### config.mk
export PLATFORM = ihp-sg13g2
export DESIGN_NAME = ps2_keyboard_flat
export DESIGN_NICKNAME = d
export VERILOG_FILES = /design/src/rtl/ps2_keyboard_pkg.sv /design/src/rtl/ps2_keyboard_if.sv /design/src/rtl/ps2_keyboard_fifo.sv /design/src/rtl/ps2_keyboard.sv /design/src/flat_wrapper.sv
export SDC_FILE = /design/constraint.sdc
export NUM_CORES = 1
export LEC_CHECK = 0
export ABC_AREA = 1
export BUFFER_PORTS_ARGS = -buffer_cell sg13g2_buf_1
export CAP_MARGIN = 15
export CORE_MARGIN = 20
export CORE_UTILIZATION = 40
export CTS_CLUSTER_DIAMETER = 60
export CTS_CLUSTER_SIZE = 4
export DETAILED_ROUTE_END_ITERATION = 7
export GPL_TIMING_DRIVEN = 0
export PLACE_DENSITY_LB_ADDON = 0.08
export SYNTH_ARGS = -nofsm -noshare
export SYNTH_HDL_FRONTEND = slang
export SYNTH_SLANG_ARGS = --single-unit
### constraint.sdc
create_clock -name ps2i_clk -period 1.45 [get_ports ps2i_clk]
set_input_delay 0.0725 -clock ps2i_clk [delete_from_list [all_inputs] [get_ports ps2i_clk]]
set_output_delay 0.0725 -clock ps2i_clk [all_outputs]
set_load 0.01 [all_outputs]
### src/rtl/ps2_keyboard_pkg.sv
// ps2_keyboard_pkg -- shared constants, receiver state encoding and parity helper
// Revision 1.0
`default_nettype none

package ps2_keyboard_pkg;

  typedef enum logic [1:0] {
    ST_IDLE   = 2'd0,
    ST_DATA   = 2'd1,
    ST_PARITY = 2'd2,
    ST_STOP   = 2'd3
  } ps2_state_e;

  localparam int         PS2_FILTER_LEN      = 4;
  localparam int         PS2_TIMEOUT_DEFAULT = 12500;
  localparam logic [7:0] PS2_BREAK_CODE      = 8'hF0;

  // PS/2 uses odd parity over the eight data bits plus the parity bit.
  function automatic logic odd_parity_ok(input logic [7:0] data, input logic par);
    return ^{data, par};
  endfunction

endpackage

`default_nettype wire

### src/rtl/ps2_keyboard_if.sv
// ps2_keyboard_if -- host-side read port of the PS/2 keyboard receiver
// Revision 1.0
`default_nettype none

interface ps2_keyboard_if;
  logic       ps2i_rdn;
  logic [7:0] ps2o_scan_code;
  logic       ps2o_data_ready;
  logic       ps2o_frame_err;
  logic       ps2o_overflow;

  modport master (
    output ps2i_rdn,
    input  ps2o_scan_code,
    input  ps2o_data_ready,
    input  ps2o_frame_err,
    input  ps2o_overflow
  );

  modport slave (
    input  ps2i_rdn,
    output ps2o_scan_code,
    output ps2o_data_ready,
    output ps2o_frame_err,
    output ps2o_overflow
  );
endinterface

`default_nettype wire

### src/rtl/ps2_keyboard_fifo.sv
// ps2_fifo -- power-of-two scan-code buffer with a registered head byte (0 when empty)
// Revision 1.0
`default_nettype none

module ps2_fifo #(
  parameter  int DEPTH = 4,
  parameter  int WIDTH = 8,
  localparam int PW    = $clog2(DEPTH),
  localparam int CW    = PW + 1
) (
  input  wire logic             clk_i,
  input  wire logic             rst_ni,
  input  wire logic             push_i,
  input  wire logic [WIDTH-1:0] data_i,
  input  wire logic             pop_i,
  output logic      [WIDTH-1:0] head_o,
  output logic                  full_o,
  output logic                  empty_o,
  output logic      [CW-1:0]    count_o
);

  logic [WIDTH-1:0] mem_q [DEPTH];
  logic [PW-1:0]    wr_ptr_q;
  logic [PW-1:0]    rd_ptr_q;
  logic [PW-1:0]    rd_ptr_d;
  logic [CW-1:0]    count_q;
  logic [CW-1:0]    count_d;
  logic [WIDTH-1:0] head_q;
  logic [WIDTH-1:0] head_d;
  logic             w_do_push;
  logic             w_do_pop;

  assign full_o  = (count_q == CW'(DEPTH));
  assign empty_o = (count_q == '0);
  assign count_o = count_q;
  assign head_o  = head_q;

  // Head is precomputed so the visible byte is a plain register; a push into
  // the slot that becomes the head must bypass the not-yet-written memory.
  always_comb begin
    w_do_pop  = pop_i && (count_q != '0);
    w_do_push = push_i && (!full_o || w_do_pop);
    rd_ptr_d  = rd_ptr_q + PW'(w_do_pop);
    count_d   = count_q + CW'(w_do_push) - CW'(w_do_pop);
    if (count_d == '0) begin
      head_d = '0;
    end else if (w_do_push && (wr_ptr_q == rd_ptr_d)) begin
      head_d = data_i;
    end else begin
      head_d = mem_q[rd_ptr_d];
    end
  end

  always_ff @(posedge clk_i) begin
    if (w_do_push) begin
      mem_q[wr_ptr_q] <= data_i;
    end
  end

  always_ff @(posedge clk_i or negedge rst_ni) begin
    if (!rst_ni) begin
      wr_ptr_q <= '0;
      rd_ptr_q <= '0;
      count_q  <= '0;
      head_q   <= '0;
    end else begin
      wr_ptr_q <= wr_ptr_q + PW'(w_do_push);
      rd_ptr_q <= rd_ptr_d;
      count_q  <= count_d;
      head_q   <= head_d;
    end
  end

endmodule

`default_nettype wire

### src/rtl/ps2_keyboard.sv
// ps2_keyboard -- PS/2 keyboard receiver with glitch filter, timeout and scan-code FIFO.
// Optional macro PS2_BREAK_FILTER_EN drops 8'hF0 and the byte after it. Revision 1.0
`default_nettype none

module ps2_keyboard
  import ps2_keyboard_pkg::*;
#(
  parameter int FIFO_DEPTH     = 4,
  parameter int TIMEOUT_CYCLES = PS2_TIMEOUT_DEFAULT
) (
  input  wire logic      ps2i_clk,
  input  wire logic      ps2i_rst,
  input  wire logic      ps2i_kbd_clk,
  input  wire logic      ps2i_kbd_data,
  ps2_keyboard_if.slave  bus
);

  localparam int TW = (TIMEOUT_CYCLES > 1) ? $clog2(TIMEOUT_CYCLES) : 1;
  localparam int CW = $clog2(FIFO_DEPTH) + 1;

  logic [1:0]                kclk_sync_q;
  logic [1:0]                kdat_sync_q;
  logic [PS2_FILTER_LEN-1:0] kclk_hist_q;
  logic                      kclk_filt_q;
  logic                      sample_q;

  ps2_state_e                state_q;
  logic [2:0]                bitcnt_q;
  logic [7:0]                shift_q;
  logic                      par_ok_q;
  logic [TW-1:0]             tmo_q;
  logic                      push_q;
  logic                      frame_err_q;
  logic                      rdn_q;
  logic                      overflow_q;

  logic                      w_kdat;
  logic                      w_timeout;
  logic                      w_stop_evt;
  logic                      w_byte_ok;
  logic                      w_frame_bad;
  logic                      w_deliver;
  logic                      w_pop;
  logic                      w_full;
  logic                      w_empty;
  logic [CW-1:0]             w_count;
  logic [7:0]                w_head;

  always_ff @(posedge ps2i_clk or negedge ps2i_rst) begin
    if (!ps2i_rst) begin
      kclk_sync_q <= 2'b11;
      kdat_sync_q <= 2'b11;
      kclk_hist_q <= '1;
      kclk_filt_q <= 1'b1;
      sample_q    <= 1'b0;
    end else begin
      kclk_sync_q <= {kclk_sync_q[0], ps2i_kbd_clk};
      kdat_sync_q <= {kdat_sync_q[0], ps2i_kbd_data};
      kclk_hist_q <= {kclk_hist_q[PS2_FILTER_LEN-2:0], kclk_sync_q[1]};
      if (&kclk_hist_q) begin
        kclk_filt_q <= 1'b1;
      end else if (~|kclk_hist_q) begin
        kclk_filt_q <= 1'b0;
      end
      sample_q <= kclk_filt_q && (~|kclk_hist_q);
    end
  end

  assign w_kdat      = kdat_sync_q[1];
  assign w_timeout   = (state_q != ST_IDLE) && !sample_q && (tmo_q == TW'(TIMEOUT_CYCLES - 1));
  assign w_stop_evt  = sample_q && (state_q == ST_STOP);
  assign w_byte_ok   = w_stop_evt && w_kdat && par_ok_q;
  assign w_frame_bad = w_timeout || (w_stop_evt && !(w_kdat && par_ok_q));

`ifdef PS2_BREAK_FILTER_EN
  logic skip_q;

  // A break prefix suppresses itself and the key code that follows it.
  always_ff @(posedge ps2i_clk or negedge ps2i_rst) begin
    if (!ps2i_rst) begin
      skip_q <= 1'b0;
    end else if (w_frame_bad) begin
      skip_q <= 1'b0;
    end else if (w_byte_ok) begin
      skip_q <= !skip_q && (shift_q == PS2_BREAK_CODE);
    end
  end

  assign w_deliver = w_byte_ok && !skip_q && (shift_q != PS2_BREAK_CODE);
`else
  assign w_deliver = w_byte_ok;
`endif

  always_ff @(posedge ps2i_clk or negedge ps2i_rst) begin
    if (!ps2i_rst) begin
      state_q     <= ST_IDLE;
      bitcnt_q    <= 3'd0;
      shift_q     <= 8'h00;
      par_ok_q    <= 1'b0;
      tmo_q       <= '0;
      push_q      <= 1'b0;
      frame_err_q <= 1'b0;
    end else begin
      push_q      <= w_deliver;
      frame_err_q <= w_frame_bad;
      if ((state_q == ST_IDLE) || sample_q) begin
        tmo_q <= '0;
      end else begin
        tmo_q <= tmo_q + TW'(1);
      end
      if (w_timeout) begin
        state_q <= ST_IDLE;
      end else if (sample_q) begin
        case (state_q)
          ST_IDLE: begin
            if (!w_kdat) begin
              state_q  <= ST_DATA;
              bitcnt_q <= 3'd0;
            end
          end
          ST_DATA: begin
            shift_q  <= {w_kdat, shift_q[7:1]};
            bitcnt_q <= bitcnt_q + 3'd1;
            if (bitcnt_q == 3'd7) begin
              state_q <= ST_PARITY;
            end
          end
          ST_PARITY: begin
            par_ok_q <= odd_parity_ok(shift_q, w_kdat);
            state_q  <= ST_STOP;
          end
          default: begin
            state_q <= ST_IDLE;
          end
        endcase
      end
    end
  end

  // One pop per read: on the rising edge of the active-low strobe.
  always_ff @(posedge ps2i_clk or negedge ps2i_rst) begin
    if (!ps2i_rst) begin
      rdn_q      <= 1'b1;
      overflow_q <= 1'b0;
    end else begin
      rdn_q <= bus.ps2i_rdn;
      if (push_q && w_full && !w_pop) begin
        overflow_q <= 1'b1;
      end
    end
  end

  assign w_pop = bus.ps2i_rdn && !rdn_q && (w_count != '0);

  ps2_fifo #(
    .DEPTH (FIFO_DEPTH),
    .WIDTH (8)
  ) u_fifo (
    .clk_i   (ps2i_clk),
    .rst_ni  (ps2i_rst),
    .push_i  (push_q),
    .data_i  (shift_q),
    .pop_i   (w_pop),
    .head_o  (w_head),
    .full_o  (w_full),
    .empty_o (w_empty),
    .count_o (w_count)
  );

  assign bus.ps2o_scan_code  = w_head;
  assign bus.ps2o_data_ready = !w_empty;
  assign bus.ps2o_frame_err  = frame_err_q;
  assign bus.ps2o_overflow   = overflow_q;

endmodule

`default_nettype wire

### src/flat_wrapper.sv
// flat-port wrapper written by rule: the top's interface ports become plain ports
module ps2_keyboard_flat import ps2_keyboard_pkg::*;
#(
  parameter int FIFO_DEPTH     = 4,
  parameter int TIMEOUT_CYCLES = PS2_TIMEOUT_DEFAULT
)
  (ps2i_clk, ps2i_rst, ps2i_kbd_clk, ps2i_kbd_data, bus_ps2i_rdn, bus_ps2o_scan_code, bus_ps2o_data_ready, bus_ps2o_frame_err, bus_ps2o_overflow);
  ps2_keyboard_if bus_i ();
  input  wire logic ps2i_clk;
  input  wire logic ps2i_rst;
  input  wire logic ps2i_kbd_clk;
  input  wire logic ps2i_kbd_data;
  input wire logic [$bits(bus_i.ps2i_rdn)-1:0] bus_ps2i_rdn;
  output wire logic [$bits(bus_i.ps2o_scan_code)-1:0] bus_ps2o_scan_code;
  output wire logic [$bits(bus_i.ps2o_data_ready)-1:0] bus_ps2o_data_ready;
  output wire logic [$bits(bus_i.ps2o_frame_err)-1:0] bus_ps2o_frame_err;
  output wire logic [$bits(bus_i.ps2o_overflow)-1:0] bus_ps2o_overflow;
  assign bus_i.ps2i_rdn = bus_ps2i_rdn;
  assign bus_ps2o_scan_code = bus_i.ps2o_scan_code;
  assign bus_ps2o_data_ready = bus_i.ps2o_data_ready;
  assign bus_ps2o_frame_err = bus_i.ps2o_frame_err;
  assign bus_ps2o_overflow = bus_i.ps2o_overflow;
  ps2_keyboard #(.FIFO_DEPTH(FIFO_DEPTH), .TIMEOUT_CYCLES(TIMEOUT_CYCLES)) u_core (.ps2i_clk(ps2i_clk), .ps2i_rst(ps2i_rst), .ps2i_kbd_clk(ps2i_kbd_clk), .ps2i_kbd_data(ps2i_kbd_data), .bus(bus_i));
endmodule
### ihp-sg13g2_excerpts/config.mk
# Excerpt of ihp-sg13g2/config.mk
# The design's config.mk overrides what is set with ?=.
export DONT_USE_CELLS += \
sg13g2_lgcp_1 \
sg13g2_sighold \
sg13g2_slgcp_1 \
sg13g2_dfrbp_2
export IO_PLACER_V ?= Metal2
export IO_PLACER_H ?= Metal3
export MIN_ROUTING_LAYER    ?= Metal2
export MAX_ROUTING_LAYER    ?= Metal5
### ihp-sg13g2_excerpts/tech.lef
# Excerpt of ihp-sg13g2/lef/sg13g2_tech.lef
LAYER Metal1
  TYPE ROUTING ;
  DIRECTION HORIZONTAL ;
  PITCH 0.42 ;
  WIDTH 0.16 ;
END Metal1
LAYER Metal2
  TYPE ROUTING ;
  DIRECTION VERTICAL ;
  PITCH 0.48 ;
  WIDTH 0.20 ;
END Metal2
LAYER Metal3
  TYPE ROUTING ;
  DIRECTION HORIZONTAL ;
  PITCH 0.42 ;
  WIDTH 0.20 ;
END Metal3
LAYER Metal4
  TYPE ROUTING ;
  DIRECTION VERTICAL ;
  PITCH 0.48 ;
  WIDTH 0.20 ;
END Metal4
LAYER Metal5
  TYPE ROUTING ;
  DIRECTION HORIZONTAL ;
  PITCH 0.42 ;
  WIDTH 0.20 ;
END Metal5
# Excerpt of ihp-sg13g2/lef/sg13g2_stdcell.lef
SITE CoreSite
  CLASS CORE ;
  SIZE 0.48 BY 3.78 ;
END CoreSite
### ihp-sg13g2_excerpts/setRC.tcl
# Excerpt of ihp-sg13g2/setRC.tcl
# Resistance in kohm and capacitance in pF, per um of wire. Final timing uses extracted values instead.
set_layer_rc -layer Metal2 -resistance 2.53519E-03 -capacitance 1.69121E-04
set_layer_rc -layer Metal3 -resistance 1.54329E-03 -capacitance 1.82832E-04
set_layer_rc -layer Metal4 -resistance 6.31424E-04 -capacitance 1.66454E-04
set_layer_rc -layer Metal5 -resistance 6.84051E-04 -capacitance 8.57431E-05
set_wire_rc -signal -resistance 2.07259E-03 -capacitance 1.73072E-04
set_wire_rc -clock -resistance 2.48603E-03 -capacitance 1.44812E-04
### ihp-sg13g2_excerpts/cells.lib
/* Excerpt of the cell library that the flow read, with its values unchanged. It holds, for a
   selection of cell families, the type with the most total area after synthesis of run 1. Some
   cells of the worst setup path after synthesis of run 1 are included. Some of that path's arcs
   have their delay table, with only the index points near the path's slews and loads. Other cells,
   attributes and tables are omitted. */
/* ihp-sg13g2/lib/sg13g2_stdcell_typ_1p20V_25C.lib */
library (sg13g2_stdcell_typ_1p20V_25C) {
  delay_model : table_lookup;
  capacitive_load_unit (1,pf);
  leakage_power_unit : "1pW";
  time_unit : "1ns";
  voltage_unit : "1V";
  input_threshold_pct_fall : 50;
  input_threshold_pct_rise : 50;
  nom_temperature : 25;
  nom_voltage : 1.2;
  output_threshold_pct_fall : 50;
  output_threshold_pct_rise : 50;
  slew_lower_threshold_pct_fall : 20;
  slew_lower_threshold_pct_rise : 20;
  slew_upper_threshold_pct_fall : 80;
  slew_upper_threshold_pct_rise : 80;
  operating_conditions (sg13g2_stdcell_typ_1p20V_25C) {
    process : 1;
    temperature : 25;
    voltage : 1.2;
  }
  lu_table_template (TIMING_DELAY_7x7ds1) {
    variable_1 : input_net_transition;
    variable_2 : total_output_net_capacitance;
  }
  cell (sg13g2_buf_8) {
    area : 23.5872;
    pin (X) {
      direction : "output";
      function : "A";
      timing () {
        related_pin : "A";
        timing_sense : positive_unate;
        timing_type : combinational;
        cell_fall (TIMING_DELAY_7x7ds1) {
          index_1 ("0.0186, 0.0966");
          index_2 ("0.001, 0.1872");
          values ( \
            "0.0630408, 0.128584", \
            "0.100198, 0.166951" \
          );
        }
      }
    }
    pin (A) {
      direction : "input";
      capacitance : 0.00856578;
      rise_capacitance : 0.00870885;
      fall_capacitance : 0.00842272;
    }
  }
  cell (sg13g2_dfrbpq_1) {
    area : 48.9888;
    cell_leakage_power : 510.516;
    pin (Q) {
      direction : "output";
      function : "IQ";
      timing () {
        related_pin : "CLK";
        timing_sense : non_unate;
        timing_type : rising_edge;
        cell_fall (TIMING_DELAY_7x7ds1) {
          index_1 ("0.0186, 0.0966");
          index_2 ("0.001, 0.0234");
          values ( \
            "0.154285, 0.209118", \
            "0.191894, 0.246853" \
          );
        }
      }
    }
    pin (CLK) {
      direction : "input";
      capacitance : 0.00276968;
      rise_capacitance : 0.00296935;
      fall_capacitance : 0.00253673;
    }
    pin (D) {
      direction : "input";
      capacitance : 0.00141962;
      rise_capacitance : 0.00140953;
      fall_capacitance : 0.00142972;
    }
    pin (RESET_B) {
      direction : "input";
      capacitance : 0.00508666;
      rise_capacitance : 0.00509659;
      fall_capacitance : 0.00507838;
    }
    ff (IQ,IQN) {
      clear : "RESET_B'";
      clocked_on : "CLK";
      next_state : "D";
    }
  }
  cell (sg13g2_inv_4) {
    area : 10.8864;
    pin (Y) {
      direction : "output";
      function : "!(A)";
      timing () {
        related_pin : "A";
        timing_sense : negative_unate;
        timing_type : combinational;
        cell_rise (TIMING_DELAY_7x7ds1) {
          index_1 ("0.0186, 0.0966");
          index_2 ("0.001, 0.0936");
          values ( \
            "0.01671, 0.0844096", \
            "0.031066, 0.126824" \
          );
        }
      }
    }
    pin (A) {
      direction : "input";
      capacitance : 0.0112211;
      rise_capacitance : 0.0114223;
      fall_capacitance : 0.0110198;
    }
  }
  cell (sg13g2_nand2_1) {
    area : 7.2576;
    cell_leakage_power : 81.2456;
    pin (Y) {
      direction : "output";
      function : "!(A*B)";
    }
    pin (A) {
      direction : "input";
      capacitance : 0.00288593;
      rise_capacitance : 0.00292764;
      fall_capacitance : 0.00284422;
    }
    pin (B) {
      direction : "input";
      capacitance : 0.00297812;
      rise_capacitance : 0.00309603;
      fall_capacitance : 0.0028602;
    }
  }
  cell (sg13g2_nand2b_2) {
    area : 14.5152;
    pin (Y) {
      direction : "output";
      function : "!(!A_N*B)";
      timing () {
        related_pin : "B";
        timing_sense : negative_unate;
        timing_type : combinational;
        cell_fall (TIMING_DELAY_7x7ds1) {
          index_1 ("0.0966, 0.174, 0.3294");
          index_2 ("0.001, 0.0468");
          values ( \
            "0.0485484, 0.170376", \
            "0.0602434, 0.206255", \
            "0.0761152, 0.262702" \
          );
        }
      }
    }
    pin (A_N) {
      direction : "input";
      capacitance : 0.00219968;
      rise_capacitance : 0.00223209;
      fall_capacitance : 0.00216728;
    }
    pin (B) {
      direction : "input";
      capacitance : 0.00561566;
      rise_capacitance : 0.00570838;
      fall_capacitance : 0.00552294;
    }
  }
  cell (sg13g2_nor2_1) {
    area : 7.2576;
    cell_leakage_power : 82.9235;
    pin (Y) {
      direction : "output";
      function : "!(A+B)";
    }
    pin (A) {
      direction : "input";
      capacitance : 0.00304068;
      rise_capacitance : 0.00301218;
      fall_capacitance : 0.00306918;
    }
    pin (B) {
      direction : "input";
      capacitance : 0.00291906;
      rise_capacitance : 0.00299277;
      fall_capacitance : 0.00284534;
    }
  }
}
==> Use of the excerpt's cells after synthesis of run 1 <==
{ "synth_cell_usage": {"columns": ["lib_cell", "count", "total_area_um2"], "rows": [
  ["dfrbpq_1", 89, 4360.0],
  ["nor2_1", 75, 544.3],
  ["nand2_1", 59, 428.2],
  ["buf_8", 1, 23.6],
  ["nand2b_2", 1, 14.5],
  ["inv_4", 1, 10.9],
  ["types not in the excerpt (21)", 211, 1946.8],
  ["all cells", 437, 7328.3]
]} }

==> Worst setup path after synthesis of run 1, arc by arc <==
No wires, ideal clock.
{ "synth_launch": {"path_type": "register -> register", "launch_clk_at_ns": 0.0000} }
{ "synth_arcs": {"columns": ["lib_cell", "arc", "edge_in_out", "input_transition_ns", "load_pF", "cell_delay_ns"], "rows": [
  ["dfrbpq_1", "CLK -> Q", "rise -> fall", 0.0000, 0.0223, 0.1974],
  ["inv_4", "A -> Y", "fall -> rise", 0.0755, 0.0094, 0.0351],
  ["nand3_1", "B -> Y", "rise -> fall", 0.0275, 0.0155, 0.1445],
  ["nand2_2", "A -> Y", "fall -> rise", 0.1495, 0.0089, 0.0636],
  ["inv_2", "A -> Y", "rise -> fall", 0.0517, 0.0114, 0.0396],
  ["nand2_2", "A -> Y", "fall -> rise", 0.0290, 0.0137, 0.0422],
  ["xnor2_1", "B -> Y", "rise -> rise", 0.0436, 0.0309, 0.2349],
  ["xnor2_1", "B -> Y", "rise -> rise", 0.2802, 0.0057, 0.1572],
  ["nand2b_2", "B -> Y", "rise -> fall", 0.1182, 0.0084, 0.0726],
  ["buf_8", "A -> X", "fall -> fall", 0.0546, 0.0657, 0.1031],
  ["inv_8", "A -> Y", "fall -> rise", 0.0408, 0.0461, 0.0387],
  ["nor2_2", "A -> Y", "rise -> fall", 0.0345, 0.0055, 0.0348],
  ["nor2_2", "B -> Y", "fall -> rise", 0.0252, 0.0030, 0.0390],
  ["nor2_1", "A -> Y", "rise -> fall", 0.0325, 0.0014, 0.0309]
]} }
{ "synth_capture": {"arrival_ns": 1.2338, "required_ns": 1.3235, "path_slack_ns": 0.0897} }

==> results of run 1 <==
## layout make-up
| type | instances | area share [%] |
|---|---|---|
| plain buffers | 10 | 1.57 |
| clock buffers | 17 | 4.47 |
| clock inverters | 7 | 0.435 |
| inverters | 43 | 3.21 |
| multi-input cells | 292 | 30.1 |
| flip-flops and latches | 89 | 49.9 |
| tie cells | 32 | 2.65 |
| repair buffers | 67 | 7.66 |
## cell families (layout without fill, tap and decap cells)
logic type / Yosys count / in the layout
AO/OA/AOI/OAI: 69 / 69
XOR/XNOR: 17 / 17
buffers and inverters: 55 / 144
flip-flops: 89 / 89
other: 1 / 32
AND/OR/NAND/NOR: 206 / 206
## cell usage after synthesis (3+ instances only)
master	number	area, sq um
sg13g2_nor2b_1	5	45.4
sg13g2_nand3_1	10	90.7
sg13g2_dfrbpq_1	89	4360
sg13g2_buf_2	3	27.2
sg13g2_nor2_1	75	544
sg13g2_nor3_1	12	109
sg13g2_buf_1	8	58.1
sg13g2_nor3_2	3	49.0
sg13g2_o21ai_1	38	345
sg13g2_nand2_2	4	43.5
sg13g2_inv_1	38	207
sg13g2_inv_2	3	21.8
sg13g2_nand2_1	59	428
sg13g2_nor4_1	3	32.7
sg13g2_a21oi_1	30	272
sg13g2_xor2_1	3	43.5
sg13g2_nor2_2	25	272
sg13g2_xnor2_1	14	203
sg13g2_nand4_1	5	54.4
sg13g2_nand2b_1	3	27.2
## worst max-delay path, stage by stage, from the launching register on
cell	delay [ns]
sg13g2_dfrbpq_2	0.20
sg13g2_inv_4	0.03
sg13g2_nand3_1	0.11
sg13g2_nand2_2	0.07
sg13g2_inv_2	0.04
sg13g2_nand2_2	0.05
sg13g2_nand2_2	0.07
sg13g2_buf_8	0.10
sg13g2_nand2_1	0.03
sg13g2_nand3_1	0.08
sg13g2_nand2b_2	0.13
sg13g2_buf_8	0.09
sg13g2_buf_16	0.08
sg13g2_inv_16	0.03
sg13g2_nor2_2	0.03
sg13g2_nor2_2	0.07
sg13g2_nor2_2	0.04
## routing by layer
| layer | wire length [microns] | track usage, % | share of wire [%] |
|---|---|---|---|
| Metal2 | 6520 | 13.7 | 53 |
| Metal3 | 5670 | 9.27 | 46 |
| Metal4 | 57 | 0 | 0.47 |
| Metal5 | 0 | 0 | 0 |
## through the flow
| stage | utilization, % | cell area [sq um] |
|---|---|---|
| global route | 49.1 | 8760 |
| global placement | 42.9 | 7660 |
| finish | 49.1 | 8760 |
| floorplan | - | 7550 |
| CTS | 47.1 | 8410 |
| detailed placement | 43.8 | 7810 |
## sequential cells by signal (all words and copies together) (netlist names)
signal                     flops
u_core.sample_q                1
u_core.state_q                 2
u_core.kclk_sync_q             2
u_core.bus.ps2o_overflow       1
u_core.u_fifo.rd_ptr_q         2
u_core.bus.ps2o_frame_err      1
u_core.tmo_q                  14
u_core.push_q                  1
u_core.kclk_filt_q             1
u_core.kclk_hist_q             4
u_core.rdn_q                   1
u_core.shift_q                 8
u_core.u_fifo.count_o          3
u_core.par_ok_q                1
u_core.bitcnt_q                3
u_core.u_fifo.head_o           8
u_core.u_fifo.mem_q           32
u_core.u_fifo.wr_ptr_q         2
u_core.kdat_sync_q             2
## repair_timing
| item | in CTS | in global routing |
|---|---|---|
| hold buffers | 3 | 0 |
| setup buffers | 4 | 24 |
| endpoints found under the hold margin | 3 | 0 |
| setup endpoints to repair | 22 | 32 |
| gates resized for setup | 23 | 26 |
| pin swaps | 1 | 23 |
## path summary, 6_finish.rpt
check / start / slack (ns) / to / depth (start not counted)
setup reg to reg: u_core.u_fifo.count_o[0] / 0.08 / u_core.u_fifo.head_o[6] / 16
hold / removal: ps2i_rst / 0.11 / u_core.u_fifo.head_o[7] / 2
hold reg to reg: u_core.kclk_sync_q[1] / 0.19 / u_core.kclk_hist_q[0] / 0
min in group ps2i_clk: u_core.kclk_sync_q[1] / 0.19 / u_core.kclk_hist_q[0] / 0
setup / recovery: u_core.u_fifo.count_o[0] / 0.08 / u_core.u_fifo.head_o[6] / 16
max in group asynchronous: ps2i_rst / 0.70 / u_core.kclk_sync_q[1] / 4
## power groups by stage
stage / Combinational, uW / Sequential (uW) / Clock [uW]
global placement: 992 / 3850 / 0
floorplan: 672 / 3850 / 0
CTS: 1160 / 3810 / 1520
finish: 1460 / 3820 / 1480
global route: 1610 / 3840 / 1610
detailed placement: 1050 / 3840 / 0
==> flow_summary.json, run 1 <==
{
  "final_common_cell": "sg13g2_dfrbpq_1",
  "dominantRegCellSynth": "sg13g2_dfrbpq_1",
  "totalNegativeSetupSlack_ns": 0,
  "die_y_microns": 175,
  "cts_made_buffers": 17,
  "final_antenna_net_count": 0,
  "dpl.hpwl_mm": 8.74,
  "row_count": 35,
  "clock_tree.root_cell": "sg13g2_buf_4",
  "power.switching_fraction_pct": 22.4,
  "synth_seq_area_share_pct": 59.5,
  "ctsHtreeMaxLevel": 4,
  "final-instance-count-excl-fill": 557,
  "violations_in_the_final_reports": "max-fanout violations",
  "placement_stage_worst_setup_slack_ns": -0.337,
  "synth.lib_cells_used.distinct": 27,
  "wl_per_cell_microns": 22.0,
  "number_of_antenna_diodes": 0,
  "relSlewSlack_pct": 88.0,
  "die_width_microns": 175,
  "final.setup_skew_ns": 0.00441,
  "cts_tree": "done",
  "port_buffers": 15,
  "fillerInstances": 1041,
  "fp.dieArea_sq_um": 30700,
  "vias": 3084,
  "postRouteWirelength_mm": 12.2,
  "critical_path.endpoint_type": "flop",
  "remaining_overflow_grt": 0,
  "leakage_uw": 0.610,
  "clock_latency_ns": 0.34,
  "combPwrFrac_pct": 21.6,
  "overall_track_demand_over_capacity_in_global_routing_pct": 5.62,
  "max_clock_freq_mhz": 729,
  "final_min_period_over_clock_period_pct": 94.5,
  "well_tap_count": 0,
  "grt_start_max_net_pins": 17,
  "timing.critical_path.arrival_ns": 1.59,
  "synth-compound-area-share_pct": 8.57,
  "post_synthesis_share_of_cell_area_spent_on_xor_and_xnor_gates_pct": 3.37,
  "result_of_the_run": "complete, but fails checks",
  "power.switching_uw": 1510,
  "synth.ff_latch_count": 89,
  "fin_hold_ws_ns": 0.105,
  "yosys-mux-area-fraction_pct": 0,
  "internal_power_uw": 5250,
  "fanout_violations": 1,
  "rsz0062_at_grt": "yes",
  "worst_ir_drop_vdd_uv": 16700,
  "initial_core_util_pct": 41.1,
  "max_cap_violations": 0,
  "cp-start-kind": "flop",
  "clk_pin_slew_worst_paths_ns": 0.04,
  "timing_worst_setup_path_type": "flop to flop",
  "area.growth.synth_to_final_pct": 19.6,
  "grt_first_pass_wirelength_mm": 19.7,
  "hold_violation_total_from_the_final_report": 0,
  "power_uw": 6760,
  "weighted_congestion_reported_at_the_end_of_routability_driven_placement": 0.467,
  "route.detailed.drc": 0,
  "path_type_of_the_worst_min_delay_path": "input pin to asynchronous set/reset pin",
  "dominant_combinational_cell_family_by_area_after_synthesis": "simple AND/OR/NAND/NOR gates",
  "crit_fanout": 8,
  "drt-vias-per-instance": 5.54,
  "placed_cells_incl_taps": 504,
  "seq_power_share_pct": 56.5,
  "first_global_vias": 3206,
  "clock-sinks": 89,
  "report.final.setup_viol": 0,
  "drt_pre_antenna_iters": 4,
  "syn-instance-count": 437,
  "floorplan_core_area_sq_um": 17800,
  "power_density_nw_per_um2": 771,
  "nets": 557,
  "multiInputGateArea_sq_um": 2640,
  "layout_common_cells": "sg13g2_dfrbpq_1 (84), sg13g2_nor2_1 (65), sg13g2_nand2_1 (57), sg13g2_buf_1 (57), sg13g2_inv_1 (45)",
  "cts_max_path_buffers": 2,
  "final_critical_path_setup_slack_ns": 0.0791,
  "synth_simple_gate_area_share_pct": 23.5,
  "worst_slew_pin_slew_ns": 0.300,
  "num_io_pins": 16,
  "syn-cell-area_sq_um": 7330,
  "antenna_found_initial": 0,
  "yosysWarnings": 1,
  "clockPowerShare_pct": 21.9,
  "area.sequential_sq_um": 4370,
  "required_time_reported_for_the_critical_path_endpoint_ns": 1.67,
  "slew_viols_final": 0,
  "drt_iter0_drc": 85,
  "synthesis.area_per_instance_sq_um": 16.8,
  "post-route-min-period_ns": 1.37,
  "final_layout_size_suffix_gt1_share_pct": 16.2
}
No activity file was read; power rests on OpenSTA's default activity.
==> inputs of run 2 (changes only) <==
RECOVER_POWER = 50   (was unset)
==> flow_summary.json, run 2 (same netlist as run 1, synthesis figures left out) <==
{
  "result_of_the_run": "complete, but fails checks",
  "violations_in_the_final_reports": "max-fanout violations",
  "hold_violation_total_from_the_final_report": 0,
  "row_count": 35,
  "grt_start_max_net_pins": 17,
  "grt_first_pass_wirelength_mm": 19.7,
  "max_cap_violations": 0,
  "combPwrFrac_pct": 21.6,
  "regMostFlops": "u_core.u_fifo.mem_q",
  "internal_power_uw": 5240,
  "area.growth.synth_to_final_pct": 19.6,
  "clk_pin_slew_worst_paths_ns": 0.04,
  "relSlewSlack_pct": 88.0,
  "power_density_nw_per_um2": 771,
  "rsz0062_at_grt": "yes",
  "well_tap_count": 0,
  "die_y_microns": 175,
  "final-instance-count-excl-fill": 557,
  "top_usage_layer": "Metal2",
  "nets": 557,
  "fanout_violations": 1,
  "num_io_pins": 16,
  "cp-start-kind": "flop",
  "final_antenna_net_count": 0,
  "placed_cells_incl_taps": 504,
  "final_common_cell": "sg13g2_dfrbpq_1",
  "cts_tree": "done",
  "first_global_vias": 3206,
  "worst_ir_drop_vdd_uv": 16700,
  "timing.critical_path.arrival_ns": 1.60,
  "layout_common_cells": "sg13g2_dfrbpq_1 (85), sg13g2_nor2_1 (65), sg13g2_nand2_1 (57), sg13g2_buf_1 (57), sg13g2_inv_1 (45)",
  "antenna_found_initial": 0,
  "leakage_uw": 0.610,
  "worst_slew_pin_slew_ns": 0.300,
  "largest_registers": "u_core.u_fifo.mem_q (32), u_core.tmo_q (14)",
  "largest_reg_flops": 32,
  "drt_iter0_drc": 86,
  "cts_made_buffers": 17,
  "cts_max_path_buffers": 2,
  "required_time_reported_for_the_critical_path_endpoint_ns": 1.67,
  "clockPowerShare_pct": 21.9,
  "initial_core_util_pct": 41.1,
  "crit_fanout": 8,
  "clock_latency_ns": 0.34,
  "wl_per_cell_microns": 22.0,
  "final_min_period_over_clock_period_pct": 95.2,
  "floorplan_core_area_sq_um": 17800,
  "grt.metal4_usage_pct": 0,
  "slew_viols_final": 0,
  "port_buffers": 15,
  "route.detailed.drc": 0,
  "final.setup_skew_ns": 0.00404,
  "final_core_utilization_pct": 49.1,
  "drt-vias-per-instance": 5.54,
  "weighted_congestion_reported_at_the_end_of_routability_driven_placement": 0.467,
  "report.final.setup_viol": 0,
  "final_layout_size_suffix_gt1_share_pct": 16.0,
  "clock_tree.root_cell": "sg13g2_buf_4",
  "power.switching_fraction_pct": 22.4,
  "remaining_overflow_grt": 0,
  "path_type_of_the_worst_min_delay_path": "input pin to asynchronous set/reset pin",
  "power_uw": 6750,
  "overall_track_demand_over_capacity_in_global_routing_pct": 5.62,
  "fp.dieArea_sq_um": 30700,
  "postRouteWirelength_mm": 12.3,
  "dpl.hpwl_mm": 8.74,
  "gr-usage-metal3_pct": 9.27,
  "timing_worst_setup_path_type": "flop to flop",
  "post-route-min-period_ns": 1.38,
  "ctsHtreeMaxLevel": 4,
  "number_of_antenna_diodes": 0,
  "metal2_usage_pct": 13.7,
  "die_width_microns": 175,
  "power.switching_uw": 1510,
  "max_clock_freq_mhz": 725,
  "critical_path.endpoint_type": "flop",
  "clock-sinks": 89,
  "seq_power_share_pct": 56.5,
  "vias": 3087,
  "drt_pre_antenna_iters": 4
}
==> run 2: stage by stage <==
stage	TNS, ns	worst slack (ns)	hold slack, ns	instance area [sq um]
6_report	0	0.0699	0.106	8760
5_1_grt	-0.357	-0.0522	0.118	8760
4_1_cts	0	0.000635	0.110	8410
3_5_place_dp	-4.17	-0.337	0.184	7810
3_3_place_gp	-17.30	-0.291	0.180	7660
2_1_floorplan	0	0.0897	0.123	7550
==> run 2: worst max-delay path, stage by stage (launching register included) <==
cell and delay [ns]:
sg13g2_dfrbpq_1 0.20, sg13g2_inv_4 0.04, sg13g2_nand3_1 0.11, sg13g2_nand2_2 0.07
sg13g2_inv_2 0.04, sg13g2_nand2_2 0.05, sg13g2_nand2_2 0.07, sg13g2_buf_8 0.10
sg13g2_nand2_1 0.03, sg13g2_nand3_1 0.08, sg13g2_nand2b_2 0.13, sg13g2_buf_8 0.09
sg13g2_buf_16 0.08, sg13g2_inv_16 0.03, sg13g2_nor2_2 0.03, sg13g2_nor2_2 0.08
sg13g2_nor2_2 0.04
==> run 2: metal layers <==
| metal | part of all wire, % | wire length [microns] | vias up |
|---|---|---|---|
| Metal5 | 0 | 0 | - |
| Metal4 | 0.47 | 57 | 0 |
| Metal3 | 46 | 5670 | 20 |
| Metal2 | 53 | 6530 | 1386 |
| Metal1 | - | - | 1681 |
==> run 2: worst paths after layout <==
kind | slack [ns] | depth (start not counted) | startpoint | to
min reg2reg | 0.19 | 0 | u_core.kclk_sync_q[1] | u_core.kclk_hist_q[0]
min in group ps2i_clk | 0.19 | 0 | u_core.kclk_sync_q[1] | u_core.kclk_hist_q[0]
max | 0.07 | 16 | u_core.u_fifo.count_o[1] | u_core.u_fifo.head_o[6]
max reg2reg | 0.07 | 16 | u_core.u_fifo.count_o[1] | u_core.u_fifo.head_o[6]
min | 0.11 | 2 | ps2i_rst | u_core.u_fifo.head_o[7]
max in group asynchronous | 0.69 | 4 | ps2i_rst | u_core.kclk_sync_q[1]
==> run 2: cell type report <==
type / instances / area (sq um)
Clock inverter: 7 / 38.1
Inverter: 43 / 281
Buffer: 10 / 138
Tie cell: 32 / 232
Clock buffer: 17 / 392
Timing Repair Buffer: 67 / 671
Sequential cell: 89 / 4370
Multi-Input combinational cell: 292 / 2640
Fill cell: 1042 / 9080
==> run 2: power by group through the flow <==
| stage | registers, uW | clock network [uW] | logic (uW) |
|---|---|---|---|
| after global routing | 3840 | 1610 | 1610 |
| final | 3820 | 1480 | 1460 |
| after CTS | 3810 | 1520 | 1160 |
| after detailed placement | 3840 | 0 | 1050 |
| after floorplan | 3850 | 0 | 672 |
| after global placement | 3850 | 0 | 992 |
==> run 2: timing repair <==
action,in CTS,in global routing
hold buffers,3,0
hold endpoints to repair,3,0
pin swaps,1,23
setup endpoints to repair,22,32
setup buffers,4,24
resized for setup,23,26
==> inputs of run 3 (changes only) <==
clock period = 1.5 ns   (was 1.45 ns; I/O delays follow)
==> flow_summary.json, run 3 (same netlist as run 1, synthesis figures left out) <==
{
  "violations_in_the_final_reports": "max-fanout violations",
  "final_common_cell": "sg13g2_dfrbpq_1",
  "leakage_uw": 0.613,
  "crit_fanout": 8,
  "cts_made_buffers": 17,
  "totalNegativeSetupSlack_ns": 0,
  "final_antenna_net_count": 0,
  "largest_registers": "u_core.u_fifo.mem_q (32), u_core.tmo_q (14)",
  "clock-sinks": 89,
  "result_of_the_run": "complete, but fails checks",
  "worst_ir_drop_vdd_uv": 16100,
  "clk_pin_slew_worst_paths_ns": 0.04,
  "route.detailed.drc": 0,
  "worstHoldStart": "bus_ps2i_rdn",
  "slew_viols_final": 0,
  "report.final.setup_viol": 0,
  "reg2regPathDepth": 15,
  "wl_per_cell_microns": 21.8,
  "clock_tree.root_cell": "sg13g2_buf_4",
  "drt_iter0_drc": 94,
  "die_y_microns": 175,
  "area.growth.synth_to_final_pct": 18.9,
  "reg2reg_slack_ns": 0.11,
  "grt_first_pass_wirelength_mm": 19.6,
  "weighted_congestion_reported_at_the_end_of_routability_driven_placement": 0.467,
  "well_tap_count": 0,
  "initial_core_util_pct": 41.1,
  "number_of_antenna_diodes": 0,
  "timing.rr.end": "u_core.u_fifo.head_o[6]",
  "timing.critical_path.arrival_ns": 1.59,
  "finalInstanceArea_sq_um": 8710,
  "r2r-start": "u_core.u_fifo.count_o[0]",
  "largest_reg_flops": 32,
  "first_global_vias": 3196,
  "die_width_microns": 175,
  "num_io_pins": 16,
  "final_min_period_over_clock_period_pct": 92.4,
  "fanout_violations": 1,
  "max_cap_violations": 0,
  "hold_violation_total_from_the_final_report": 0,
  "place_area_sq_um": 7810,
  "clock_latency_ns": 0.33,
  "nets": 558,
  "timing_worst_setup_path_type": "flop to flop",
  "final.setup_skew_ns": 0.00399,
  "layout_common_cells": "sg13g2_dfrbpq_1 (84), sg13g2_nor2_1 (68), sg13g2_buf_1 (59)",
  "fp.dieArea_sq_um": 30700,
  "overall_track_demand_over_capacity_in_global_routing_pct": 5.59,
  "antenna_found_initial": 0,
  "regMostFlops": "u_core.u_fifo.mem_q",
  "remaining_overflow_grt": 0,
  "floorplan_core_area_sq_um": 17800,
  "drt-vias-per-instance": 5.49,
  "min_delay_worst_endpoint": "u_core.bus.ps2o_overflow",
  "post-route-min-period_ns": 1.39,
  "cp-start-kind": "flop",
  "final_layout_size_suffix_gt1_share_pct": 15.6,
  "cts_tree": "done",
  "max_clock_freq_mhz": 722,
  "grt_start_max_net_pins": 17,
  "power_density_nw_per_um2": 736,
  "worst_slew_pin_slew_ns": 0.300,
  "port_buffers": 15,
  "row_count": 35,
  "vias": 3063,
  "cts_max_path_buffers": 2,
  "relSlewSlack_pct": 88.0,
  "worst_hold_path_stage_count": 4,
  "dpl.hpwl_mm": 8.74,
  "ctsHtreeMaxLevel": 4,
  "postRouteWirelength_mm": 12.2,
  "drt_pre_antenna_iters": 4,
  "critical_path.endpoint_type": "flop",
  "required_time_reported_for_the_critical_path_endpoint_ns": 1.71,
  "path_type_of_the_worst_min_delay_path": "input pin to flop"
}
==> run 3: cell types whose count changed in the layout (fill, tap and decap cells not counted) <==
cell / previous run / this run
sg13g2_nand2_2: 6 / 7
sg13g2_dfrbpq_2: 4 / 5
sg13g2_dfrbpq_1: 85 / 84
sg13g2_nand2_1: 57 / 56
sg13g2_nor2_1: 65 / 68
sg13g2_buf_1: 57 / 59
sg13g2_buf_2: 4 / 7
sg13g2_nor2_2: 35 / 32
sg13g2_buf_4: 3 / 2
sg13g2_buf_8: 26 / 23
==> run 3: where the power goes <==
| group | internal (uW) | switching [uW] | total (uW) |
|---|---|---|---|
| Sequential | 3600 | 93.9 | 3690 |
| Combinational | 565 | 724 | 1290 |
| Clock | 818 | 614 | 1430 |
==> run 3: repair_timing <==
| item | in CTS | in global routing |
|---|---|---|
| resized for setup | 15 | 28 |
| hold endpoints to repair | 3 | 0 |
| pin swaps | 0 | 18 |
| hold buffers | 3 | 0 |
| endpoints found under the setup margin | 20 | 32 |
| setup buffers | 0 | 28 |
==> run 3: final cells by class <==
class / count / area (sq um)
Clock inverter: 7 / 38.1
Timing Repair Buffer: 67 / 664
Clock buffer: 17 / 392
Multi-Input combinational cell: 292 / 2630
Fill cell: 1040 / 9130
Inverter: 43 / 281
Buffer: 11 / 102
Sequential cell: 89 / 4370
Tie cell: 32 / 232
==> run 3: worst max-delay path by stage <==
| stage | slack [ns] | depth (start not counted) | to | start |
|---|---|---|---|---|
| after CTS | -0.1 | 10 | u_core.u_fifo.mem_q[3][7] | u_core.rdn_q |
| after floorplan | 0.14 | 13 | u_core.u_fifo.head_o[4] | u_core.u_fifo.count_o[1] |
| after detailed placement | -0.29 | 15 | u_core.u_fifo.head_o[6] | u_core.u_fifo.count_o[1] |
| after global routing | -0.02 | 14 | u_core.u_fifo.head_o[2] | u_core.u_fifo.count_o[0] |
| after global placement | -0.24 | 1 | u_core.kclk_sync_q[0] | ps2i_rst |
| final | 0.11 | 15 | u_core.u_fifo.head_o[6] | u_core.u_fifo.count_o[0] |
==> run 3: through the flow <==
stage / cells / total power [uW] / util, % / worst slack, ns / hold WS (ns)
floorplan: 468 / 4370 / - / 0.140 / 0.126
global placement: 483 / 4680 / 42.9 / -0.243 / 0.183
global route: 558 / 6700 / 48.8 / -0.0157 / 0.00760
finish: 558 / 6410 / 48.8 / 0.115 / 0.00830
CTS: 531 / 6240 / 46.8 / -0.0968 / 0.0228
detailed placement: 504 / 4730 / 43.8 / -0.287 / 0.184
==> run 3: worst max-delay path: stages (launching register included) <==
cell and delay [ns]:
sg13g2_dfrbpq_2 0.20, sg13g2_inv_4 0.03, sg13g2_nand3_1 0.11, sg13g2_nand2_2 0.06, sg13g2_inv_2 0.04, sg13g2_nand2_2 0.05
sg13g2_xnor2_1 0.15, sg13g2_buf_8 0.11, sg13g2_buf_2 0.09, sg13g2_buf_8 0.09, sg13g2_o21ai_1 0.06, sg13g2_nor2_2 0.06
sg13g2_nor2_1 0.05, sg13g2_nor2_2 0.05, sg13g2_nor2_2 0.04, sg13g2_nor2_1 0.06
==> run 3: metal layers <==
metal | wire length [microns] | track usage [%] | vias up
Metal1 | - | - | 1681
Metal2 | 6460 | 13.6 | 1353
Metal3 | 5580 | 9.25 | 29
Metal4 | 131 | 0 | 0
Metal5 | 0 | 0 | -
